[src/rtl/fifo_ctrl32.sv]
// -----------------------------------------------------------------------------
// fifo_ctrl32 -- pointer and flag controller for a 32-entry synchronous FIFO.
//
// Converts write/read requests into RAM write strobes and addresses for an
// external single-clock dual-port RAM with a 1-cycle registered read port.
// The block also maintains the registered occupancy, the status flags and the
// sticky overflow/underflow error bits.
//
// Ports:
//   clk           in   1     rising-edge clock
//   clr           in   1     synchronous active-high reset, dominates all inputs
//   wr_en         in   1     write request
//   rd_en         in   1     read request
//   ram_we        out  1     RAM write strobe (wr_en & !full & !clr)
//   ram_waddr     out  AW    RAM write address (write pointer)
//   ram_raddr     out  AW    RAM read address (read pointer)
//   rd_valid      out  1     RAM read data valid (accepted read, delayed 1)
//   count         out  AW+1  registered occupancy, 0..2**AW
//   full          out  1     registered, count == 2**AW
//   empty         out  1     registered, count == 0
//   almost_full   out  1     registered, count >= AFULL_TH
//   almost_empty  out  1     registered, count <= AEMPTY_TH
//   ovf           out  1     sticky: write attempted while full
//   udf           out  1     sticky: read attempted while empty
// -----------------------------------------------------------------------------
module fifo_ctrl32 #(
    parameter int AW        = 5,
    parameter int AFULL_TH  = 28,
    parameter int AEMPTY_TH = 4
) (
    input  logic          clk,
    input  logic          clr,
    input  logic          wr_en,
    input  logic          rd_en,
    output logic          ram_we,
    output logic [AW-1:0] ram_waddr,
    output logic [AW-1:0] ram_raddr,
    output logic          rd_valid,
    output logic [AW:0]   count,
    output logic          full,
    output logic          empty,
    output logic          almost_full,
    output logic          almost_empty,
    output logic          ovf,
    output logic          udf
);

    localparam logic [AW:0] DEPTH     = (AW+1)'(2**AW);
    localparam logic [AW:0] AFULL_LV  = (AW+1)'(AFULL_TH);
    localparam logic [AW:0] AEMPTY_LV = (AW+1)'(AEMPTY_TH);

    logic [AW-1:0] wptr;
    logic [AW-1:0] rptr;
    logic          wacc;
    logic          racc;
    logic [AW:0]   count_nxt;

    // Acceptance uses only registered flags, so no request can reach a flag
    // combinationally. A write into a full FIFO is refused even when a read
    // frees a slot in the same cycle, and vice versa for an empty FIFO.
    assign wacc = wr_en & ~full;
    assign racc = rd_en & ~empty;

    // clr gates the strobe so the RAM is never written during a reset cycle.
    assign ram_we    = wacc & ~clr;
    assign ram_waddr = wptr;
    assign ram_raddr = rptr;

    always_comb begin
        // NOTE: every path assigns count_nxt because of this default; without
        // it the if/else chain would infer a latch.
        count_nxt = count;
        if (wacc && !racc) begin
            count_nxt = count + 1'b1;
        end else if (racc && !wacc) begin
            count_nxt = count - 1'b1;
        end
    end

    // NOTE: non-blocking assignments here so every register samples the
    // pre-edge values of the others, independent of statement order.
    always_ff @(posedge clk) begin
        if (clr) begin
            wptr         <= '0;
            rptr         <= '0;
            count        <= '0;
            full         <= 1'b0;
            empty        <= 1'b1;
            almost_full  <= 1'b0;
            almost_empty <= 1'b1;
            rd_valid     <= 1'b0;
            ovf          <= 1'b0;
            udf          <= 1'b0;
        end else begin
            // Pointers wrap naturally at 2**AW.
            if (wacc) begin
                wptr <= wptr + 1'b1;
            end
            if (racc) begin
                rptr <= rptr + 1'b1;
            end
            count <= count_nxt;

            // Flags come from the next count so they line up with count.
            full         <= (count_nxt == DEPTH);
            empty        <= (count_nxt == '0);
            almost_full  <= (count_nxt >= AFULL_LV);
            almost_empty <= (count_nxt <= AEMPTY_LV);

            // The RAM registers its output, so data is valid one cycle later.
            rd_valid <= racc;

            if (wr_en && full) begin
                ovf <= 1'b1;
            end
            if (rd_en && empty) begin
                udf <= 1'b1;
            end
        end
    end

endmodule

[config.mk]
export PLATFORM = asap7
export DESIGN_NAME = fifo_ctrl32
export DESIGN_NICKNAME = d
export VERILOG_FILES = /design/src/rtl/fifo_ctrl32.sv
export SDC_FILE = /design/constraint.sdc
export NUM_CORES = 1
export LEC_CHECK = 0
export ABC_CLOCK_PERIOD_IN_PS = 235
export BUFFER_PORTS_ARGS = -buffer_cell BUFx2_ASAP7_75t_R
export CAP_MARGIN = 20
export CORE_MARGIN = 1.2
export CORE_UTILIZATION = 30
export CORNER = BC
export DETAILED_ROUTE_END_ITERATION = 16
export PLACE_DENSITY = 0.5
export RECOVER_POWER = 100
export SKIP_CTS_REPAIR_TIMING = 1
export SLEW_MARGIN = 20
export SYNTH_ARGS = -nofsm -noshare
export SYNTH_HDL_FRONTEND = slang
export SYNTH_SLANG_ARGS = --single-unit
[constraint.sdc]
# times in ps, capacitances in fF
create_clock -name clk -period 235 [get_ports clk]
set_input_delay 47 -clock clk [delete_from_list [all_inputs] [get_ports clk]]
set_output_delay 47 -clock clk [all_outputs]
set_load 2 [all_outputs]
# Word-level counts from Yosys, hierarchy flattened
# Cells that the tools add are included.
[totals] ff_bits=23 in_bits=4 output_inout_bits=24 elab_cells=32
[op_classes] add_sub_neg=4 order_cmp=2 n_eq_ne=1 mux=2 bitwise=6 n_reduce_logical=7
[op_table] op="6-bit 2-to-1 mux" n=2
[op_table] op="5-bit by 1-bit adder with 5-bit output, second input constant" n=2
[op_table] op="6-bit by 1-bit adder with 6-bit output, second input constant" n=1
[op_table] op="6-bit == test, second input constant" n=1
[op_table] op="6-bit by 5-bit greater-or-equal comparator with 1-bit output, second input constant" n=1
[op_table] op="6-bit by 3-bit less-or-equal comparator with 1-bit output, second input constant" n=1
[op_table] op="6-bit zero test" n=1
[op_table] op="6-bit by 1-bit subtractor with 6-bit output, second input constant" n=1
[op_table] op="1-bit logical AND" n=4
[op_table] op="1-bit bitwise AND" n=3
[op_table] op="1-bit NOT" n=3
[op_table] op="1-bit zero test" n=2

# Longest topological paths before layout
# Gate-level depths: netlist of run 1.
[logic_depth] ltp_word=7 mapped_depth=6

# Worst setup path after synthesis of run 1
# OpenSTA, ideal clock, no wires.
[synth_path] path_kind="reg-to-reg" startpoint="register empty" endpoint="register full" setup_time_ps=15.4 arrival_ps=169.0 required_time_ps=219.6 slack_ps=50.6 stages_incl_launch_ff=6 synth_period_minus_slack_ps=184.4 path_cell_list="DFFHQNx1 > NAND2x2 > AND3x4 > AO32x1 > XNOR2x1 > AND4x2"
[synth_between] elab_chain_len=6 word_cells_on_any_way=8
[synth_lines] element="start, declared" line_no="41" rtl="output logic empty,"
[synth_lines] element="start signal, assigned" line_no="106" rtl="empty <= (count_nxt == '0);"
[synth_lines] element="1-bit NOT *" line_no="62" rtl="assign racc = rd_en & ~empty;"
[synth_lines] element="1-bit bitwise AND *" line_no="62"
[synth_lines] element="1-bit logical AND or 1-bit zero test (tied branches)" line_no="75, 73"
[synth_lines] element="6-bit 2-to-1 mux or 1-bit logical AND (tied branches)" line_no="75, 73"
[synth_lines] element="6-bit 2-to-1 mux *" line_no="73" rtl="if (wacc && !racc) begin"
[synth_lines] element="6-bit == test *" line_no="105" rtl="full <= (count_nxt == DEPTH);"
[synth_lines] element="end signal, assigned" line_no="105"
[synth_lines] element="end, declared" line_no="40" rtl="output logic full,"
# Mark *: on every way between the ends. The rest lies on a longest branch, timed or not.
# A chain may end at the register's enable or synchronous reset.

# Final worst setup path of run 1
# Same ends and word-level chain as after synthesis.

==> summary.txt, run 1 <==
Status
  • Run status: finished clean

Global routing
  • M2 usage in global routing: 8.949%
  • GR Util M4: ~1.5%
  • Tot GR Track Use: 4.046%
  • Wire length of the first global-routing pass: between 500 and 600 um
  • Number of global-route vias before repair: 1,131
  • Maximum number of pins on one net before global-route repair: 19
  • Layer with the highest usage after global routing: M2
  • Final global-route overflow total: 0
  • GR Layer Usage M3: 7.676%

Die
  • Die Footprint: 100.9 sq um
  • Placement Rows: 27
  • Initial standard-cell utilization of the core: approximately a third
  • Core Footprint: 55.11 sq um
  • I/O pin count: 28
  • Horizontal die dimension: between 10 and 15 um
  • Die Height: 10.05 um

STA
  • Number of hold violations in the final report: 0
  • Max Slew Vio Count: 0
  • Final min period: 209.6 ps
  • Tightest Pin Transition: 65.25 ps
  • Fmax achieved: 4.771 GHz
  • Total Neg Setup Slack: 0 ps
  • Total setup violations reported at the end of the flow: 0
  • Worst slew slack as a fraction of its limit: 79.61%
  • Setup repair after global routing missed its margin: no
  • Final clock period utilization by the worst path: 89.19%
  • Layout Skew: 3.111 ps

Route
  • Initial DRC count: 10
  • DR vias: about 1,200
  • DRC violations left: 0
  • Total iterations of the first detailed-routing run: 2
  • Average wire length per cell after detail routing: 1.438 um
  • Drt total wl: 312 um
  • Vias per cell: roughly 5.3
  • Final ANT Viol Nets: 0

Layout
  • Multi-input logic area: 9.040 sq um
  • Layout filler cell count: approximately 280
  • Most frequent standard cell in the layout excluding fill and tap cells: BUFx2_ASAP7_75t_R
  • Leading cell types in the layout, fill and taps excluded: BUFx2_ASAP7_75t_R (31), INVx1_ASAP7_75t_R (24), DFFHQNx1_ASAP7_75t_R (23)
  • Net total in the final layout: roughly 170
  • Seq. cell area: 6.707 sq um
  • Ratio of cells with drive above 1 in the final layout: 45.40%
  • ANT cells: 0
  • Layout area overhead: 19.45%

Logic synthesis
  • Mapped Area: 17.54 sq um
  • Number of nets in the synthesized netlist: between 100 and 150
  • Total of warnings raised by yosys: 1
  • Mean instance size in the synthesized netlist: 0.1299 sq um
  • Synthesized instance count: between 100 and 150
  • Number of unique standard cell types used by synthesis: 26
  • Number of storage elements in the synthesis netlist: 23
  • Sequential area share after synthesis: 38.24%

Power and ir drop
  • Total Power: 408.4 uW
  • P per Cell Area: 19,490 nW/um^2
  • Cell internal power dissipation: 286.2 uW
  • Clock Power Share: 23.0%
  • Comb pwr share: between 30 and 40%
  • Net switching component of the power: about 120 uW
  • Sequential share of power: 46.5%
  • Leakage component of the power: 0.01337 uW
  • Net Sw Frac: 29.92%
  • Peak supply drop: 0.004581 V

Clock network
  • Clock tree from TritonCTS: done
  • Clock edge transition at the registers on the reported setup and hold paths: 31 ps
  • H-Tree Depth: 1
  • Number of buffers created by CTS: 3
  • Clock Latency Late Sink: 36 ps
  • Count of clock tree sinks: 23
  • CTS max path bufs: 2
  • CTS Root Cell: BUFx2_ASAP7_75t_R

Place
  • Final RePlAce weighted congestion: 0.4995
  • Number of buffers added on ports: 27
  • DPL Wire Length: about 240 um

Worst setup path
  • Kind of launch point of the worst setup path: register
  • Crit end category: register
  • Worst-path fanout max: 10
  • Data arrival, critical path: 240 ps
  • Setup Crit Path Kind: reg -> reg
  • FF-to-FF setup slack: 25 ps
  • Number of cells traversed by the worst register-to-register path: 5
  • Required time at the worst-slack endpoint: 265 ps

Job
  • Max cap viols: 0

Worst hold path
  • Worst min path class: in -> reg
  • Hold path depth: 2
## per-stage QoR
stage               setup slack (ps)  util [%]  hold WS, ps  instances  instance area (sq um)
global placement               35.91     37.67        47.78        213                  20.76
floorplan                      50.58         -        46.69        135                  17.54
global route                   15.70     38.02        20.32        217                  20.95
CTS                            34.83     38.49        20.62        217                  21.21
finish                         25.40     38.02        20.86        217                  20.95
detailed placement             34.80     37.67        48.59        213                  20.76
## final timing paths
check / start / end
max: empty$_SDFF_PP1_ / full$_SDFF_PP0_
min: clr / count[1]$_SDFF_PP0_
max reg2reg: empty$_SDFF_PP1_ / full$_SDFF_PP0_
min reg2reg: ram_raddr[1]$_SDFFE_PP0P_ / ram_raddr[1]$_SDFFE_PP0P_
## per-layer routing
layer | part of all wire, % | wire (um)
M7 | 0 | 0
M6 | 0 | 0
M5 | 5.4 | 17
M4 | 5.8 | 18
M3 | 45 | 141
M2 | 43 | 135
## sequential cells by signal, summed over array words and instances (netlist names)
signal	flops
count	6
ram_raddr	5
ram_waddr	5
almost_empty	1
almost_full	1
empty	1
full	1
ovf	1
rd_valid	1
udf	1
## Yosys cell counts
cell type | instances | share of area [%]
AND2x2_ASAP7_75t_R | 22 | 11
AND3x1_ASAP7_75t_R | 6 | 3.0
AND3x4_ASAP7_75t_R | 1 | 1.2
AND4x1_ASAP7_75t_R | 2 | 1.2
AND4x2_ASAP7_75t_R | 4 | 2.7
AND5x2_ASAP7_75t_R | 1 | 1.7
AO21x1_ASAP7_75t_R | 8 | 4.0
AO221x1_ASAP7_75t_R | 1 | 0.83
AO22x1_ASAP7_75t_R | 1 | 0.75
AO32x1_ASAP7_75t_R | 2 | 1.3
AOI211x1_ASAP7_75t_R | 1 | 1.0
AOI21x1_ASAP7_75t_R | 1 | 0.67
AOI22x1_ASAP7_75t_R | 1 | 0.83
BUFx2_ASAP7_75t_R | 2 | 0.83
BUFx4f_ASAP7_75t_R | 3 | 2.0
DFFHQNx1_ASAP7_75t_R | 23 | 38
INVx1_ASAP7_75t_R | 24 | 6.0
NAND2x2_ASAP7_75t_R | 2 | 1.7
NOR2x1_ASAP7_75t_R | 6 | 3.0
OA211x2_ASAP7_75t_R | 1 | 0.67
OA21x2_ASAP7_75t_R | 1 | 0.58
OAI21x1_ASAP7_75t_R | 3 | 2.0
OR3x1_ASAP7_75t_R | 5 | 2.5
OR3x2_ASAP7_75t_R | 1 | 0.58
XNOR2x1_ASAP7_75t_R | 1 | 1.0
XNOR2x2_ASAP7_75t_R | 12 | 11
## worst max-delay path, cell delays in order, from the launching register on
cell	delay (ps)
DFFHQNx1_ASAP7_75t_R	53
NAND2x1_ASAP7_75t_R	41
AND3x1_ASAP7_75t_R	38
AO32x1_ASAP7_75t_R	25
XNOR2x1_ASAP7_75t_R	19
AND4x2_ASAP7_75t_R	27
## power groups by stage
stage	Sequential, uW	Combinational (uW)	Clock (uW)
final	190	124	93.9
after detailed placement	197	127	0
after global placement	197	127	0
after CTS	191	128	96.7
after floorplan	191	109	0
after global routing	192	132	101
## cell type report
type | count | share of cell area, %
clock buffers | 4 | 2.157
inverters | 24 | 5.010
repair buffers | 29 | 10.16
multi-input cells | 83 | 43.15
well taps | 54 | 7.516
flip-flops and latches | 23 | 32.01
## kinds of logic after synthesis
| kind of cell | share of synthesized area [%] |
|---|---|
| flip-flops | 38.24 |
| AO/OA/AOI/OAI | 12.64 |
| XOR/XNOR | 11.97 |
| buffers and inverters | 8.811 |
| AND/OR/NAND/NOR | 28.35 |
Note: power is estimated with default switching activity, not from simulation.
==> run 2: changes to the inputs <==
Settings changed: CORE_UTILIZATION 30 to 41, PLACE_DENSITY 0.5 to not set, PLACE_DENSITY_LB_ADDON set to 0.1, RECOVER_POWER 100 to 25.
==> summary.txt, run 2 (synthesis results as in run 1) <==
Global routing
  • Number of global-route vias before repair: 1,107
  • Final global-route overflow total: 0
  • Wire length of the first global-routing pass: 504 um
  • Tot GR Track Use: 5.065%
  • Maximum number of pins on one net before global-route repair: 19

STA
  • Layout Skew: 3.047 ps
  • Setup repair after global routing missed its margin: no
  • Tightest Pin Transition: 70.43 ps
  • Final min period: just over 200 ps
  • Final clock period utilization by the worst path: 88.14%
  • Fmax achieved: 4.828 GHz
  • Max Slew Vio Count: 0
  • Total Neg Setup Slack: 0 ps
  • Number of hold violations in the final report: 0
  • Total setup violations reported at the end of the flow: 0
  • Worst slew slack as a fraction of its limit: about 80%

Route
  • Average wire length per cell after detail routing: 1.447 um
  • DRC violations left: 0
  • Vias per cell: 5.505
  • Drt total wl: 301 um
  • Initial DRC count: 32
  • DR vias: 1,145
  • Final ANT Viol Nets: 0
  • Total iterations of the first detailed-routing run: 3

Layout
  • Util after Layout: 51.59%
  • Ratio of cells with drive above 1 in the final layout: 45.68%
  • Layout area overhead: 18.37%
  • Net total in the final layout: 167
  • Number of flip-flops under the largest register name: 6
  • Register ranked first by flip-flop count: count
  • ANT cells: 0
  • Most frequent standard cell in the layout excluding fill and tap cells: BUFx2_ASAP7_75t_R
  • Leading cell types in the layout, fill and taps excluded: BUFx2_ASAP7_75t_R (30), INVx1_ASAP7_75t_R (24), DFFHQNx1_ASAP7_75t_R (23)

Power and ir drop
  • P per Cell Area: 19,630 nW/um^2
  • Peak supply drop: 0.004986 V
  • Leakage component of the power: 0.01337 uW

Die
  • Placement Rows: 23
  • Die Footprint: 79.92 sq um
  • Die Height: approximately 9 um
  • I/O pin count: 28
  • Core Footprint: 40.24 sq um
  • Horizontal die dimension: 8.940 um
  • Initial standard-cell utilization of the core: a little over two fifths

Place
  • Number of buffers added on ports: 27
  • Final RePlAce weighted congestion: a little under 0.5
  • DPL Wire Length: 227.3 um

Clock network
  • Clock tree from TritonCTS: done
  • Count of clock tree sinks: 23
  • Clock edge transition at the registers on the reported setup and hold paths: 30 ps
  • Clock Latency Late Sink: 36 ps
  • Number of buffers created by CTS: 3
  • CTS max path bufs: 2
  • CTS Root Cell: BUFx2_ASAP7_75t_R
  • H-Tree Depth: 1

Worst setup path
  • Setup Crit Path Kind: reg -> reg
  • Data arrival, critical path: 237 ps
  • Crit end category: register
  • Kind of launch point of the worst setup path: register
  • Required time at the worst-slack endpoint: 265 ps
  • Worst-path fanout max: 10

Job
  • Max cap viols: 0

Worst hold path
  • Worst min path class: in -> reg

Status
  • Run status: finished clean
==> run 2: report_power, final <==
| part | total (uW) | internal (uW) | switching (uW) |
|---|---|---|---|
| Clock | 93.0 | 46.3 | 46.6 |
| Sequential | 192 | 172 | 19.3 |
| Combinational | 123 | 67.1 | 55.6 |
==> run 2: cell type report <==
class | instances | area [sq um]
Fill cell | 232 | 19.48
Multi-Input combinational cell | 83 | 9.156
Sequential cell | 23 | 6.707
Timing Repair Buffer | 28 | 2.056
Tap cell | 46 | 1.341
Inverter | 24 | 1.050
Clock buffer | 4 | 0.4520
==> run 2: per-stage QoR <==
step                cells  instance area [sq um]  total power (uW)  setup WS, ps  hold slack (ps)
floorplan             135                  17.54             300.0         50.58            46.69
global placement      204                  20.44             322.1         35.98            47.63
detailed placement    204                  20.44             322.3         33.74            48.56
CTS                   208                  20.89             412.4         34.00            21.37
global route          208                  20.76             422.4         22.86            20.91
finish                208                  20.76             407.5         27.87            22.08
==> run 2: per-layer routing <==
layer  share of wire [%]  GRT usage (%)  vias up  wire (um)
M7                     0              0        -          0
M3                    44          9.135       57        133
M5                   5.0          2.281        0         15
M1                     -              -      486          -
M4                   9.0          2.450       18         27
M6                     0              0        0          0
M2                    41          11.11      584        124
==> run 2: final timing paths <==
kind                                   from  slack, ps                        end  depth (start not counted)
setup / recovery           empty$_SDFF_PP1_         28            full$_SDFF_PP0_                          5
hold / removal                          clr         22        count[1]$_SDFF_PP0_                          2
setup reg to reg           empty$_SDFF_PP1_         28            full$_SDFF_PP0_                          5
hold reg to reg   ram_raddr[1]$_SDFFE_PP0P_         50  ram_raddr[1]$_SDFFE_PP0P_                          2
==> run 2: critical path, cell delays in order (launching register included) <==
cell and delay [ps]:
DFFHQNx1_ASAP7_75t_R 54, NAND2x1_ASAP7_75t_R 44, AND3x4_ASAP7_75t_R 33, AO32x1_ASAP7_75t_R 23
XNOR2x1_ASAP7_75t_R 19, AND4x2_ASAP7_75t_R 27
==> run 3: changes to the inputs <==
Settings changed: ABC_CLOCK_PERIOD_IN_PS 235 to 260, CELL_PAD_IN_SITES_DETAIL_PLACEMENT set to 0, CELL_PAD_IN_SITES_GLOBAL_PLACEMENT set to 2, CORE_UTILIZATION 41 to 37.
Clock period 235 ps to 260 ps, I/O delays scaled along.
==> summary.txt, run 3 (synthesis results as in run 1) <==
Status
  • Run status: finished clean

Die
  • Placement Rows: 24
  • Die Height: between 9 and 10 um
  • Core Footprint: 44.09 sq um
  • Initial standard-cell utilization of the core: ~40%
  • Horizontal die dimension: 9.285 um
  • I/O pin count: 28
  • Die Footprint: 86.21 sq um

STA
  • Total setup violations reported at the end of the flow: 0
  • Final worst slack: 54.44 ps
  • Worst slew slack as a fraction of its limit: between 70 and 80%
  • Tightest Pin Transition: 69.59 ps
  • Fmax achieved: 4.865 GHz
  • Max Slew Vio Count: 0
  • Layout Skew: around 2.7 ps
  • Final min period: 205.6 ps
  • Setup repair after global routing missed its margin: no
  • Total Neg Setup Slack: 0 ps
  • Final clock period utilization by the worst path: 79.06%
  • Number of hold violations in the final report: 0

Job
  • Max cap viols: 0

Power and ir drop
  • Comb pwr share: 29.9%
  • Clock Power Share: 23.2%
  • Net Sw Frac: 30.11%
  • Peak supply drop: 0.003896 V
  • Sequential share of power: 46.9%
  • Leakage component of the power: 0.01337 uW
  • P per Cell Area: 17,770 nW/um^2
  • Net switching component of the power: 111.4 uW
  • Cell internal power dissipation: 258.5 uW

Layout
  • Register ranked first by flip-flop count: count
  • Number of flip-flops under the largest register name: 6
  • Net total in the final layout: 167
  • ANT cells: 0
  • Leading cell types in the layout, fill and taps excluded: BUFx2_ASAP7_75t_R (30), INVx1_ASAP7_75t_R (24), DFFHQNx1_ASAP7_75t_R (23)
  • Most frequent standard cell in the layout excluding fill and tap cells: BUFx2_ASAP7_75t_R
  • Layout area overhead: 18.70%
  • Layout filler cell count: 244
  • Ratio of cells with drive above 1 in the final layout: 45.68%
  • Area of all placed cells without fillers: 20.82 sq um

Worst setup path
  • Number of cells traversed by the worst register-to-register path: 5
  • Data arrival, critical path: 236 ps
  • Crit end category: register
  • Cell type of the slowest stage on the worst timing path: DFFHQNx1_ASAP7_75t_R
  • Kind of launch point of the worst setup path: register
  • Setup Crit Path Kind: reg -> reg
  • Largest stage delay on the critical path: ~53 ps
  • Worst-path fanout max: 10
  • Cells traversed along the worst timing path: NAND2x1, AND3x4, AO32x1, XNOR2x1, AND4x2
  • Required time at the worst-slack endpoint: 290 ps

Clock network
  • Clock tree from TritonCTS: done
  • Number of buffers created by CTS: 3
  • H-Tree Depth: 1
  • Count of clock tree sinks: 23
  • Clock edge transition at the registers on the reported setup and hold paths: 30 ps
  • CTS Root Cell: BUFx2_ASAP7_75t_R
  • Clock Latency Late Sink: ~36 ps
  • CTS max path bufs: 2

Worst hold path
  • Hold path depth: 2
  • Worst min path class: in -> reg

Route
  • Detailed-routed wire length on M3: 133 um
  • Vias per cell: 5.400
  • Total iterations of the first detailed-routing run: 2
  • Routed length on M4: 19 um
  • Drt total wl: about 310 um
  • Average wire length per cell after detail routing: 1.457 um
  • Final ANT Viol Nets: 0
  • Initial DRC count: 14
  • DR vias: 1,134
  • DRC violations left: 0
  • M2 Routed Length: 139 um

Global routing
  • Maximum number of pins on one net before global-route repair: 19
  • Tot GR Track Use: 4.539%
  • Number of global-route vias before repair: 1,081
  • Final global-route overflow total: 0
  • Wire length of the first global-routing pass: between 500 and 600 um

Place
  • Worst slack at placement: 52.73 ps
  • Number of buffers added on ports: 27
  • Dpl cell area: 20.50 sq um
  • DPL Wire Length: roughly 240 um
  • Final RePlAce weighted congestion: ~0.51
[run 3: cell counts in the layout (fill, tap and decap cells not counted)]
Identical to the previous run, type by type.
[run 3: worst paths after layout]
kind,start,end,slack [ps]
worst max-delay path,empty$_SDFF_PP1_,full$_SDFF_PP0_,54
worst min-delay path,clr,count[1]$_SDFF_PP0_,28
worst min register to register,ram_raddr[1]$_SDFFE_PP0P_,ram_raddr[1]$_SDFFE_PP0P_,50
worst max register to register,empty$_SDFF_PP1_,full$_SDFF_PP0_,54
[run 3: critical path: cells and delay by family (launching register included)]
kind / cells / cell delay [ps]
xor+xnor: 1 / 19
flops: 1 / 53
simple gates: 3 / 102
compound gates: 1 / 23
[run 3: stage by stage]
| step | util (%) | hold WS [ps] | total power (uW) | std cells |
|---|---|---|---|---|
| after floorplan | - | 46.69 | 271.2 | 135 |
| after global placement | 46.49 | 47.82 | 292.0 | 206 |
| after detailed placement | 46.49 | 48.59 | 291.9 | 206 |
| after CTS | 47.52 | 27.30 | 373.5 | 210 |
| after global routing | 47.22 | 27.91 | 382.3 | 210 |
| final | 47.22 | 27.83 | 369.9 | 210 |
[run 3: cell type report]
cell class              count  area [sq um]  area share (%)
multi-input cells          83         9.156           43.98
well taps                  48         1.400           6.723
flip-flops and latches     23         6.707           32.21
inverters                  24         1.050           5.042
clock buffers               4        0.4520           2.171
repair buffers             28         2.056           9.874
[run 3: metal layers]
metal  vias to the layer above  share of wire [%]  track usage, %
M4                          17                6.2           1.689
M6                           0                  0               0
M5                           0                4.2           1.608
M2                         584                 45           10.86
M3                          48                 43           8.001
M7                           -                  0               0
M1                         485                  -               -
[run 3: power groups by stage]
stage | combinational [uW] | clock (uW) | sequential, uW
finish | 111 | 85.8 | 173
global route | 117 | 90.4 | 175
CTS | 113 | 86.5 | 174
detailed placement | 112 | 0 | 180
global placement | 112 | 0 | 180
floorplan | 98.5 | 0 | 173
